$ cat config.mk
export PLATFORM = asap7
export DESIGN_NAME = multicycle_ctrl_fsm
export DESIGN_NICKNAME = d
export VERILOG_FILES = /design/src/rtl/multicycle_ctrl_fsm.sv
export SDC_FILE = /design/constraint.sdc
export NUM_CORES = 1
export LEC_CHECK = 0
export ABC_AREA = 1
export BUFFER_PORTS_ARGS = -buffer_cell BUFx4_ASAP7_75t_R
export CORE_MARGIN = 2
export CORE_UTILIZATION = 45
export CORNER = WC
export CTS_CLUSTER_SIZE = 40
export DETAILED_ROUTE_END_ITERATION = 10
export GPL_TIMING_DRIVEN = 0
export PLACE_DENSITY = 0.77
export SKIP_CTS_REPAIR_TIMING = 1
export SLEW_MARGIN = 40
export SYNTH_ARGS = -nofsm -noshare
export SYNTH_HDL_FRONTEND = slang
export SYNTH_SLANG_ARGS = --single-unit
$ cat constraint.sdc
# times in ps, capacitances in fF
create_clock -name clk -period 950 [get_ports clk]
set_clock_uncertainty 5 [all_clocks]
set_input_delay 47.5 -clock clk [delete_from_list [all_inputs] [get_ports clk]]
set_output_delay 47.5 -clock clk [all_outputs]
set_load 5 [all_outputs]
$ cat src/rtl/multicycle_ctrl_fsm.sv
// Moore control FSM for the multi-cycle 16-bit RISC core: fetch, decode, execute, write-back.
// Optional retired-instruction counter on Instr_Count when CTRL_INSTR_COUNT_EN is defined.
module multicycle_ctrl_fsm (
    input  logic        clk,
    input  logic        rst,
    input  logic [15:0] Instr,
    input  logic [3:0]  NZVC,
    input  logic        Mem_Ready,
    output logic        Mem_Read,
    output logic        IR_CE,
    output logic        PC_CE,
    output logic        PC_Sel,
    output logic [2:0]  Rd_to_RF,
    output logic [2:0]  Rm_Rd_to_RF,
    output logic [2:0]  Rn_to_RF,
    output logic [1:0]  ALU_B_Sel,
    output logic        A_Zero,
    output logic [1:0]  Imm_Sel,
    output logic [1:0]  ALU_Control,
    output logic        ALUOut_CE,
    output logic        RF_Write_en,
    output logic        Halted,
    output logic        Illegal
`ifdef CTRL_INSTR_COUNT_EN
    ,
    output logic [15:0] Instr_Count
`endif
);

    typedef enum logic [2:0] {
        S_RESET, S_FETCH, S_DECODE, S_EXEC, S_WB, S_HALT
    } state_t;

    state_t     state;
    logic [4:0] opcode;
    logic       is_alu, is_br, is_halt, is_illegal, imm8_form, br_taken;
    logic [1:0] dec_bsel, dec_imm, dec_alu;
    logic       dec_azero;
    logic       sel_valid;
    logic       unused_inputs;

    assign opcode        = Instr[15:11];
    assign unused_inputs = ^{Instr[1:0], NZVC[3], NZVC[1:0]};

    always_comb begin
        is_alu    = 1'b0;
        is_br     = 1'b0;
        is_halt   = 1'b0;
        imm8_form = 1'b0;
        br_taken  = 1'b0;
        dec_bsel  = 2'b00;
        dec_imm   = 2'b00;
        dec_alu   = 2'b00;
        dec_azero = 1'b0;
        case (opcode)
            5'b00000, 5'b00001, 5'b00010, 5'b00011: begin
                is_alu  = 1'b1;
                dec_alu = opcode[1:0];
            end
            5'b00100: begin is_alu = 1'b1; dec_bsel = 2'b01; end
            5'b00101: begin is_alu = 1'b1; dec_bsel = 2'b01; dec_alu = 2'b10; end
            5'b00110: begin is_alu = 1'b1; dec_bsel = 2'b01; dec_imm = 2'b01; imm8_form = 1'b1; end
            5'b00111: begin is_alu = 1'b1; dec_bsel = 2'b01; dec_imm = 2'b10; imm8_form = 1'b1; end
            5'b01000: begin
                is_alu    = 1'b1;
                dec_bsel  = 2'b01;
                dec_imm   = 2'b11;
                dec_azero = 1'b1;
                imm8_form = 1'b1;
            end
            5'b10000: begin is_br = 1'b1; br_taken = 1'b1; end
            5'b10001: begin is_br = 1'b1; br_taken = NZVC[2]; end
            5'b10010: begin is_br = 1'b1; br_taken = ~NZVC[2]; end
            5'b11111: is_halt = 1'b1;
            default: ;
        endcase
    end

    assign is_illegal = ~(is_alu | is_br | is_halt);

    // Strobes that only depend on the state are registered with the state itself.
    always_ff @(posedge clk or posedge rst) begin
        if (rst) begin
            state       <= S_RESET;
            Mem_Read    <= 1'b0;
            ALUOut_CE   <= 1'b0;
            RF_Write_en <= 1'b0;
            Halted      <= 1'b0;
        end else begin
            case (state)
                S_RESET: begin
                    state    <= S_FETCH;
                    Mem_Read <= 1'b1;
                end
                S_FETCH: begin
                    if (Mem_Ready) begin
                        state    <= S_DECODE;
                        Mem_Read <= 1'b0;
                    end
                end
                S_DECODE: begin
                    if (is_halt) begin
                        state  <= S_HALT;
                        Halted <= 1'b1;
                    end else if (is_illegal) begin
                        state    <= S_FETCH;
                        Mem_Read <= 1'b1;
                    end else begin
                        state     <= S_EXEC;
                        ALUOut_CE <= is_alu;
                    end
                end
                S_EXEC: begin
                    ALUOut_CE <= 1'b0;
                    if (is_alu) begin
                        state       <= S_WB;
                        RF_Write_en <= 1'b1;
                    end else begin
                        state    <= S_FETCH;
                        Mem_Read <= 1'b1;
                    end
                end
                S_WB: begin
                    state       <= S_FETCH;
                    RF_Write_en <= 1'b0;
                    Mem_Read    <= 1'b1;
                end
                S_HALT: state <= S_HALT;
                default: begin
                    state       <= S_RESET;
                    Mem_Read    <= 1'b0;
                    ALUOut_CE   <= 1'b0;
                    RF_Write_en <= 1'b0;
                    Halted      <= 1'b0;
                end
            endcase
        end
    end

    // IR_CE, branch PC update and Illegal need the live Mem_Ready, flags and IR.
    assign sel_valid   = (state == S_DECODE) || (state == S_EXEC) || (state == S_WB);
    assign IR_CE       = (state == S_FETCH) && Mem_Ready;
    assign PC_Sel      = (state == S_EXEC) && is_br;
    assign PC_CE       = IR_CE || (PC_Sel && br_taken);
    assign Illegal     = (state == S_DECODE) && is_illegal;
    assign Rd_to_RF    = sel_valid ? Instr[10:8] : 3'b000;
    assign Rn_to_RF    = sel_valid ? Instr[4:2]  : 3'b000;
    assign Rm_Rd_to_RF = sel_valid ? (imm8_form ? Instr[10:8] : Instr[7:5]) : 3'b000;
    assign ALU_B_Sel   = sel_valid ? dec_bsel  : 2'b00;
    assign Imm_Sel     = sel_valid ? dec_imm   : 2'b00;
    assign ALU_Control = sel_valid ? dec_alu   : 2'b00;
    assign A_Zero      = sel_valid & dec_azero;

`ifdef CTRL_INSTR_COUNT_EN
    logic retire;

    assign retire = (state == S_WB) || ((state == S_EXEC) && !is_alu) ||
                    ((state == S_DECODE) && is_illegal);

    always_ff @(posedge clk or posedge rst) begin
        if (rst)
            Instr_Count <= 16'h0000;
        else if (retire)
            Instr_Count <= Instr_Count + 16'h0001;
    end
`endif

endmodule

## Yosys cells after proc, flatten, opt, wreduce, memory -nomap -nowiden

Cells that the tools add are included.

| storage, ports and cells | value |
|---|---|
| register bits | 7 |
| bits of input ports | 23 |
| output and inout bits | 24 |
| word-level logic and storage cells | 93 |

| cells by class | value |
|---|---|
| equal/unequal tests | 24 |
| muxes and demuxes | 33 |
| bitwise gates (word level) | 9 |
| reduce and logical (&&, ||, !) cells | 22 |

Operators by type and width:

| kind | number |
|---|---|
| $mux 3 | 7 |
| $eq 5x3->1 const B | 4 |
| $eq 5x5->1 const B | 4 |
| $pmux 3 s5 | 1 |
| $mux 1 | 14 |
| $ne 2x2->1 const B | 7 |
| $reduce_or 4->1 | 3 |
| $eq 5x2->1 const B | 2 |
| $reduce_or 5->1 | 2 |
| $reduce_or 9->1 | 1 |
| $mux 2 | 4 |
| $eq 3x2->1 const B | 2 |
| $eq 3x3->1 const B | 2 |
| $not 1->1 | 6 |
| $pmux 1 s2 | 3 |
| $pmux 2 s3 | 1 |
| $reduce_or 3->1 | 2 |
| $eq 5x1->1 const B | 1 |
| $eq 5x4->1 const B | 1 |
| $logic_not 5->1 | 1 |
| $pmux 1 s5 | 1 |
| $reduce_and 5->1 | 1 |
| $logic_and 1x1->1 | 4 |
| $pmux 2 s2 | 1 |
| other kinds (9) | 13 |

## Longest topological paths before layout

Gate-level depths: netlist of the first run.

| logic depth | value |
|---|---|
| word-level depth | 8 |
| depth in mapped cells | 9 |
| mapped depth without buffers | 8 |

## Worst setup path after synthesis of the first run

No wires, ideal clock.

| path | value |
|---|---|
| path type | register to output |
| start | register state[1] |
| end | output ALU_Control[0] |
| arrival time | 368.7 ps |
| setup slack | 528.8 ps |
| stages on the path, launching flop included | 7 |
| path buffers | 1 |
| cell sequence | DFFASRHQNx1 > INVx4 > NOR2x1 > NOR2x1 > OA21x2 > BUFx3 > AND4x1 |

| between the ends | value |
|---|---|
| longest elaborated chain between the ends | 4 |
| elaborated cells between the ends (all ways) | 6 |

RTL lines:

| element | line | source |
|---|---|---|
| start, declared | 34 | `state_t state;` |
| start signal, assigned | 84 | `state <= S_RESET;` |
| start signal, assigned | 92 | `state <= S_FETCH;` |
| start signal, assigned | 97 | `state <= S_DECODE;` |
| $eq 3x2->1 | 141 | `assign sel_valid = (state == S_DECODE) \|\| (state == S_EXEC) \|\| (state == S_WB);` |
| $logic_or 1x1->1 | 141 |  |
| $logic_or 1x1->1 (*) | 141 |  |
| $mux 2 (*) | 151 | `assign ALU_Control = sel_valid ? dec_alu : 2'b00;` |
| end, declared | 19 | `output logic [1:0] ALU_Control,` |

Mark *: on every way between the ends. The rest lies on a longest branch, timed or not.

## Worst setup path in the final report of the first run

| path | value |
|---|---|
| start | register state[1] |
| end | output Rm_Rd_to_RF[0] |

| between the ends | value |
|---|---|
| longest elaborated chain between the ends | 4 |
| elaborated cells between the ends (all ways) | 6 |

RTL lines:

| element | line | source |
|---|---|---|
| $eq 3x2->1 | 141 |  |
| $logic_or 1x1->1 | 141 |  |
| $logic_or 1x1->1 (*) | 141 |  |
| $mux 3 (*) | 148 | `assign Rm_Rd_to_RF = sel_valid ? (imm8_form ? Instr[10:8] : Instr[7:5]) : 3'b000;` |
| end, declared | 14 | `output logic [2:0] Rm_Rd_to_RF,` |

Marked as above.

==> results of run 1 <==
[how the worst max path moves through the flow]
stage             start             end  cells past startpoint
2_1_floorplan  state[1]  ALU_Control[0]                      6
3_3_place_gp   state[1]  Rm_Rd_to_RF[2]                      8
3_5_place_dp   state[1]  Rm_Rd_to_RF[0]                      8
4_1_cts        state[1]  Rm_Rd_to_RF[0]                      8
5_1_grt        state[1]  Rm_Rd_to_RF[0]                      8
6_report       state[1]  Rm_Rd_to_RF[0]                      8
[cell usage in the layout, fill, tap and decap left out, types with 5 or more instances in the layout]
cell type | synthesis | routed
OA21x2 | 6 | 6
AO21x1 | 6 | 6
NOR2x1 | 12 | 12
INVx1 | 21 | 21
AND2x2 | 10 | 10
AOI21x1 | 8 | 8
TIEHIx1 | 1 | 7
NAND2x1 | 10 | 10
OAI21x1 | 8 | 8
AND3x1 | 5 | 5
BUFx2 | 2 | 6
BUFx4 | 0 | 38
DFFASRHQNx1 | 7 | 7
[cells by family after synthesis]
family / Yosys count / synth area share
buffers and inverters: 30 / 0.146
flip-flops: 7 / 0.207
AND/OR/NAND/NOR: 48 / 0.374
AO/OA/AOI/OAI: 31 / 0.267
other: 2 / 0.00683
[routing by layer]
metal  share of wire  wire length [um]  vias to the layer above
M4             0.087                27                       25
M5             0.039                12                        0
M6                 0                 0                        0
M1                 -                 -                      454
M3              0.49               152                       54
M2              0.39               120                      525
M7                 0                 0                        -
[flip-flops by register name, summed over array words and instances, names as in the netlist]
register and count:
Mem_Read 1, ALUOut_CE 1, RF_Write_en 1, Halted 1, state 3
[worst max-delay path, cell delays in order, from the launching register on]
cell         delay [ps]
DFFASRHQNx1         138
INVx4                31
NOR2x1               38
NOR2x1               34
OA21x2               38
INVx1                41
AOI21x1              24
OA21x2               30
BUFx4                47
[report_power, final]
group          switching (mW)  internal, mW
Sequential            0.00289        0.0106
Clock                 0.00246       0.00329
Combinational          0.0322        0.0242
Total                  0.0376        0.0381
[cell type report]
type / instances / area share
multi-input combinational: 79 / 0.447
timing repair buffer: 38 / 0.211
sequential: 7 / 0.145
inverter: 24 / 0.0636
tap: 38 / 0.0604
buffer: 6 / 0.0382
tie: 8 / 0.0191
clock buffer: 4 / 0.0159
==> flow_metrics.env, run 1 <==
export IMPL_period_share=0.560
export IMPL_numPortBuffers=38
export IMPL_cts_sinks=7
export IMPL_outcome="complete, no violations"
export IMPL_dp_cells=200
export IMPL_path_class="register to output port"
export IMPL_leakage_nw=263
export IMPL_post_synth_top_count_cell="INVx1"
export IMPL_rsz0062_at_grt="false"
export IMPL_hpwl_um=287
export IMPL_max_slew_margin=0.591
export IMPL_r2r_setup_slack_ps=558
export IMPL_drive_above_1_share=0.452
export IMPL_ys_ff_latch=7
export IMPL_syn_to_final_growth_pct=43.3
export IMPL_drc=0
export IMPL_drt_total_wl_um=311
export IMPL_r2r_end="Mem_Read"
export IMPL_synthFlopType="DFFASRHQNx1"
export IMPL_required_ps=898
export IMPL_finalSetupViolCount=0
export IMPL_cts_max_level=1
export IMPL_cts_tree="built"
export IMPL_ir_drop_uv=2400
export IMPL_hold_path_class="primary input to async pin"
export IMPL_arrival_ps=479
export IMPL_final_antenna_net_count=0
export IMPL_hold_violations=0
export IMPL_stdcell_count=204
export IMPL_grt_pass1_vias=1083
export IMPL_grt_max_degree=11
export IMPL_cts_root_buffer="BUFx2"
export IMPL_cts_buffer_depth=2
export IMPL_busiest_layer="M2"
export IMPL_design_core_area_um2=26.9
export IMPL_clk_pin_slew_ps=23
export IMPL_netlist_area_leader_share=0.207
export IMPL_end_kind="output port"
export IMPL_tns_ps=0
export IMPL_grt_util_m3=0.0903
export IMPL_syn_inst=118
export IMPL_gp_congestion=0.501
export IMPL_ioPinCount=47
export IMPL_grt_pass1_wl_um=524
export IMPL_synth_area_um2=12.8
export IMPL_crit_path_start_kind="register"
export IMPL_m4_usage=0.0190
export IMPL_cellPowerDensity_nw_per_um2=4140
export IMPL_grt_overflow_total=0
export IMPL_async_reset_ff_frac=1.00
export IMPL_syn_area_per_cell_um2=0.108
export IMPL_rows=19
export IMPL_multi_input_area_um2=8.19
export IMPL_crit_path_max_fanout=6
export IMPL_fmax_ghz=1.88
export IMPL_regToRegStartpoint="state[1]"
export IMPL_drt_wirelength_per_cell_um=1.52
export IMPL_nets=190
export IMPL_tightest_slew_ps=131
export IMPL_initial_core_util=0.476
export IMPL_dr_first_iter_drc_count=8
export IMPL_finalWorstSetupSlack_ps=418
export IMPL_routed_via_count=1058
export IMPL_die_w_um=9.33
export IMPL_fp_dieH_um=9.33
export IMPL_maxCapViolations=0
export IMPL_drv_slew=0
export IMPL_yosys_warnings=1
export IMPL_die_area_um2=87.1
export IMPL_synth_cell_types=28
export IMPL_ys_seq_area_frac=0.207
export IMPL_whs_ps=17.2
export IMPL_synth_largest_area_cell="DFFASRHQNx1"
export IMPL_use_m2=0.0963
export IMPL_firstDrtPassIters=3
export IMPL_dp_slack_ps=484
export IMPL_grt_usage=0.0451
export IMPL_seq_area_um2=2.65
export IMPL_fill_cells=162
export IMPL_finalCoreUtilization=0.683
export IMPL_rr_worst_depth=8
export IMPL_diodes=0
export IMPL_fin_total_pwr_mw=0.0759
export IMPL_worstSkewPairLatency_ps=54
export IMPL_synth_area_leaders="DFFASRHQNx1, NOR2x1, AOI21x1"
export IMPL_viasPerCell=5.19
export IMPL_netlist_top_cells_count="INVx1, NOR2x1, AND2x2, NAND2x1"
export IMPL_fin_area_um2=18.3
export IMPL_dpl_cell_area_um2=18.1
export IMPL_fin_crit_ps=532
export IMPL_cts_buffers=3
Note: power is estimated with default switching activity, not from simulation.
==> inputs of run 2 (changes only) <==
==> constraint.sdc (replaced) <==
# times in ps, capacitances in fF
create_clock -name clk -period 540 [get_ports clk]
set_clock_uncertainty 5 [all_clocks]
set_input_delay 27 -clock clk [delete_from_list [all_inputs] [get_ports clk]]
set_output_delay 27 -clock clk [all_outputs]
set_load 5 [all_outputs]
==> flow_metrics.env, run 2 (synthesis gave the netlist of run 1 again) <==
export IMPL_drive_above_1_share=0.455
export IMPL_grt_pass1_wl_um=524
export IMPL_route_m3_wl_um=151
export IMPL_drt_m2_wl_um=120
export IMPL_drt_total_wl_um=312
export IMPL_cts_buffers=3
export IMPL_hold_path_depth=4
export IMPL_routed_via_count=1062
export IMPL_dp_slack_ps=94.7
export IMPL_hp_start="Instr[15]"
export IMPL_period_share=0.947
export IMPL_design_core_area_um2=26.9
export IMPL_firstDrtPassIters=3
export IMPL_rr_worst_depth=8
export IMPL_m4_length_um=27
export IMPL_r2r_end="Mem_Read"
export IMPL_largest_reg_flops=3
export IMPL_whs_ps=17.9
export IMPL_cp_slowest_cell="DFFASRHQNx1"
export IMPL_worstSkewPairLatency_ps=54
export IMPL_max_flop_register="state"
export IMPL_required_ps=508
export IMPL_drt_wirelength_per_cell_um=1.52
export IMPL_path_class="register to output port"
export IMPL_cts_sinks=7
export IMPL_seq_area_um2=2.65
export IMPL_arrival_ps=479
export IMPL_cts_max_level=1
export IMPL_multi_input_area_um2=8.19
export IMPL_clk_pin_slew_ps=23
export IMPL_max_slew_margin=0.591
export IMPL_crit_path_start_kind="register"
export IMPL_whs_endpoint="ALUOut_CE"
export IMPL_r2r_setup_slack_ps=148
export IMPL_die_w_um=9.33
export IMPL_fill_cells=160
export IMPL_grt_overflow_total=0
export IMPL_finalCoreUtilization=0.685
export IMPL_cp_top_family="flip-flops"
export IMPL_maxCapViolations=0
export IMPL_numPortBuffers=38
export IMPL_outcome="complete, no violations"
export IMPL_crit_path_max_fanout=6
export IMPL_leakage_nw=264
export IMPL_rows=19
export IMPL_regToRegStartpoint="state[1]"
export IMPL_tns_ps=0
export IMPL_dr_first_iter_drc_count=2
export IMPL_die_area_um2=87.1
export IMPL_layout_commonest_cell="BUFx4"
export IMPL_viasPerCell=5.18
export IMPL_ir_drop_uv=4220
export IMPL_cts_root_buffer="BUFx2"
export IMPL_cellPowerDensity_nw_per_um2=7250
export IMPL_final_cell_mix="BUFx4, INVx1, NOR2x1"
export IMPL_critPathMaxStageDelay_ps=138
export IMPL_diodes=0
export IMPL_end_kind="output port"
export IMPL_syn_to_final_growth_pct=43.9
export IMPL_cts_tree="built"
export IMPL_hpwl_um=287
export IMPL_finalWorstSetupSlack_ps=28.8
export IMPL_drc=0
export IMPL_drv_slew=0
export IMPL_nets=191
export IMPL_grt_max_degree=11
export IMPL_grt_usage=0.0451
export IMPL_final_antenna_net_count=0
export IMPL_rsz0062_at_grt="false"
export IMPL_fin_crit_ps=511
export IMPL_finalSetupViolCount=0
export IMPL_fp_dieH_um=9.33
export IMPL_cts_buffer_depth=2
export IMPL_crit_path_cell_trace="INVx4, NOR2x1, NOR2x1, OA21x2, INVx1, AOI21x1, OA21x2, BUFx4"
export IMPL_ioPinCount=47
export IMPL_initial_core_util=0.476
export IMPL_critPathBufInv=3
export IMPL_gp_congestion=0.501
export IMPL_tightest_slew_ps=131
export IMPL_highest_layer="M5"
export IMPL_hold_violations=0
export IMPL_hold_path_class="primary input to register"
export IMPL_fmax_ghz=1.96
export IMPL_grt_pass1_vias=1083
run 2: worst max-delay path by stage:
stage	start	endpoint	slack (ps)	depth (start not counted)
after global placement	state[1]	Rm_Rd_to_RF[2]	101	8
final	state[1]	Rm_Rd_to_RF[0]	29	8
after global routing	state[1]	Rm_Rd_to_RF[0]	13	8
after detailed placement	state[1]	Rm_Rd_to_RF[0]	95	8
after CTS	state[1]	Rm_Rd_to_RF[0]	30	8
after floorplan	state[1]	ALU_Control[0]	139	6
run 2: power breakdown:
group / switching [mW] / total [mW] / internal [mW]
registers: 0.00509 / 0.0237 / 0.0186
logic: 0.0567 / 0.0996 / 0.0427
clock network: 0.00434 / 0.0101 / 0.00579
run 2: cell type report:
type	instances	share of cell area
Multi-Input combinational cell	79	0.445
Sequential cell	7	0.144
Tie cell	8	0.0190
Inverter	24	0.0633
Clock buffer	4	0.0158
Timing Repair Buffer	39	0.215
Tap cell	38	0.0602
Buffer	6	0.0380
run 2: per-stage QoR:
step           power, mW  instances  cell area, um2
2_1_floorplan     0.0976        124            13.1
3_3_place_gp       0.123        200            18.1
3_5_place_dp       0.124        200            18.1
4_1_cts            0.135        204            18.3
5_1_grt            0.139        205            18.4
6_report           0.133        205            18.4
run 2: worst min-delay path: cells and delay by family:
kind | cells | cell delay, ps
compound gates | 2 | 39
buf+inv | 1 | 19
simple gates | 1 | 15
run 2: metal layers:
layer | track usage | vias up
M1 | - | 456
M2 | 0.0963 | 525
M3 | 0.0903 | 54
M4 | 0.0190 | 27
M5 | 0.0126 | 0
M6 | 0 | 0
M7 | 0 | -
==> inputs of run 3 (changes only) <==
--- a/config.mk
+++ b/config.mk
@@ -8,7 +8,7 @@
 export ABC_AREA = 1
 export BUFFER_PORTS_ARGS = -buffer_cell BUFx4_ASAP7_75t_R
 export CORE_MARGIN = 2
-export CORE_UTILIZATION = 45
+export CORE_UTILIZATION = 43
 export CORNER = WC
 export CTS_CLUSTER_SIZE = 40
 export DETAILED_ROUTE_END_ITERATION = 10
==> constraint.sdc (replaced) <==
# times in ps, capacitances in fF
create_clock -name clk -period 450 [get_ports clk]
set_clock_uncertainty 5 [all_clocks]
set_input_delay 22.5 -clock clk [delete_from_list [all_inputs] [get_ports clk]]
set_output_delay 22.5 -clock clk [all_outputs]
set_load 5 [all_outputs]
==> flow_metrics.env, run 3 (synthesis gave the netlist of run 1 again) <==
export IMPL_max_flop_register="state"
export IMPL_finalSetupViolCount=12
export IMPL_fill_cells=155
export IMPL_outcome="complete, but fails checks"
export IMPL_drive_above_1_share=0.486
export IMPL_cellPowerDensity_nw_per_um2=9040
export IMPL_firstDrtPassIters=4
export IMPL_crit_path_max_fanout=6
export IMPL_regToRegStartpoint="state[1]"
export IMPL_viasPerCell=5.27
export IMPL_hold_path_depth=4
export IMPL_hp_start="Instr[15]"
export IMPL_ioPinCount=47
export IMPL_cts_tree="built"
export IMPL_nets=197
export IMPL_grt_overflow_total=0
export IMPL_finalWorstSetupSlack_ps=-19.3
export IMPL_hold_violations=0
export IMPL_initial_core_util=0.462
export IMPL_cts_sinks=7
export IMPL_fmax_ghz=2.13
export IMPL_leakage_nw=298
export IMPL_die_w_um=9.46
export IMPL_cp_slowest_cell="DFFASRHQNx1"
export IMPL_path_class="register to output port"
export IMPL_max_slew_margin=0.626
export IMPL_dr_first_iter_drc_count=10
export IMPL_gp_congestion=0.492
export IMPL_rr_worst_depth=9
export IMPL_drt_wirelength_per_cell_um=1.46
export IMPL_grt_pass1_vias=1028
export IMPL_drt_total_wl_um=309
export IMPL_fp_dieH_um=9.46
export IMPL_violations="setup timing"
export IMPL_arrival_ps=442
export IMPL_period_share=1.04
export IMPL_finalCoreUtilization=0.703
export IMPL_design_core_area_um2=27.7
export IMPL_cts_buffers=3
export IMPL_clk_pin_slew_ps=21
export IMPL_largest_reg_flops=3
export IMPL_path_common_cell="BUFx6f"
export IMPL_die_area_um2=89.4
export IMPL_cp_top_family="flip-flops"
export IMPL_end_kind="output port"
export IMPL_final_antenna_net_count=0
export IMPL_drc=0
export IMPL_whs_endpoint="ALUOut_CE"
export IMPL_stdcell_count=211
export IMPL_cts_root_buffer="BUFx2"
export IMPL_hpwl_um=276
export IMPL_layout_commonest_cell="BUFx4"
export IMPL_whs_ps=11.8
export IMPL_fin_crit_ps=469
export IMPL_rows=19
export IMPL_r2r_setup_slack_ps=30
export IMPL_crit_path_cell_trace="INVx4, NOR2x2, NOR2x1, OA21x2, BUFx6f, AND4x1, BUFx6f"
export IMPL_worstSkewPairLatency_ps=53
export IMPL_critPathMaxStageDelay_ps=137
export IMPL_dp_cells=200
export IMPL_grt_pass1_wl_um=490
export IMPL_critPathBufInv=3
export IMPL_drv_slew=0
export IMPL_ir_drop_uv=5540
export IMPL_syn_to_final_growth_pct=52.2
export IMPL_tightest_slew_ps=120
export IMPL_r2r_end="Mem_Read"
export IMPL_required_ps=423
export IMPL_numPortBuffers=38
export IMPL_diodes=0
export IMPL_maxCapViolations=0
export IMPL_crit_path_start_kind="register"
export IMPL_grt_usage=0.0415
export IMPL_hold_path_class="primary input to register"
export IMPL_final_cell_mix="BUFx4, INVx1, NOR2x1, BUFx2, BUFx6f"
export IMPL_routed_via_count=1111
export IMPL_grt_max_degree=11
export IMPL_rsz0062_at_grt="true"
export IMPL_cts_buffer_depth=2
export IMPL_cts_max_level=1
[run 3: cell types whose count changed in the layout (fill, tap and decap cells not counted), sizes merged]
cell,delta
BUF,+6
[run 3: report_power, final]
part | switching [mW] | internal, mW | leakage [nW]
logic | 0.0724 | 0.0631 | 280
clock network | 0.00485 | 0.00694 | 3.77
registers | 0.00609 | 0.0224 | 14.9
[run 3: worst min-delay path: stages]
cell     delay (ps)
BUFx12f          19
NOR2x1           15
AOI21x1          20
OAI21x1          16
[run 3: layer usage]
layer | share of wire | up-vias | GRT usage | wire [um]
M1 | - | 468 | - | -
M2 | 0.37 | 555 | 0.0894 | 113
M3 | 0.49 | 67 | 0.0817 | 150
M4 | 0.10 | 21 | 0.0192 | 32
M5 | 0.039 | 0 | 0.0111 | 12
M6 | 0 | 0 | 0 | 0
M7 | 0 | - | 0 | 0
[run 3: through the flow]
step | setup TNS [ps] | area (um2) | power (mW) | worst slack [ps]
after floorplan | 0 | 13.1 | 0.117 | 53.8
after global placement | 0 | 18.1 | 0.148 | 16.1
after detailed placement | 0 | 18.1 | 0.149 | 13.6
after CTS | -468 | 18.3 | 0.161 | -48.3
after global routing | -419 | 19.5 | 0.184 | -36.4
final | -168 | 19.5 | 0.176 | -19.3
[run 3: worst max path at each step]
stage	start	to	slack (ps)	cells after the start
global route	state[1]	ALU_Control[0]	-36	7
floorplan	state[1]	ALU_Control[0]	54	6
global placement	state[1]	Rm_Rd_to_RF[0]	16	8
finish	state[1]	ALU_Control[0]	-19	7
detailed placement	state[1]	Rm_Rd_to_RF[2]	14	8
CTS	state[1]	Rm_Rd_to_RF[2]	-48	8
[run 3: area by class of cell]
cell class / instances / area (um2) / area share
plain buffers: 6 / 0.758 / 0.0389
clock buffers: 4 / 0.292 / 0.0150
inverters: 24 / 1.20 / 0.0614
multi-input cells: 79 / 8.25 / 0.424
flip-flops and latches: 7 / 2.65 / 0.136
well taps: 38 / 1.11 / 0.0569
tie cells: 8 / 0.350 / 0.0180
repair buffers: 45 / 4.87 / 0.250
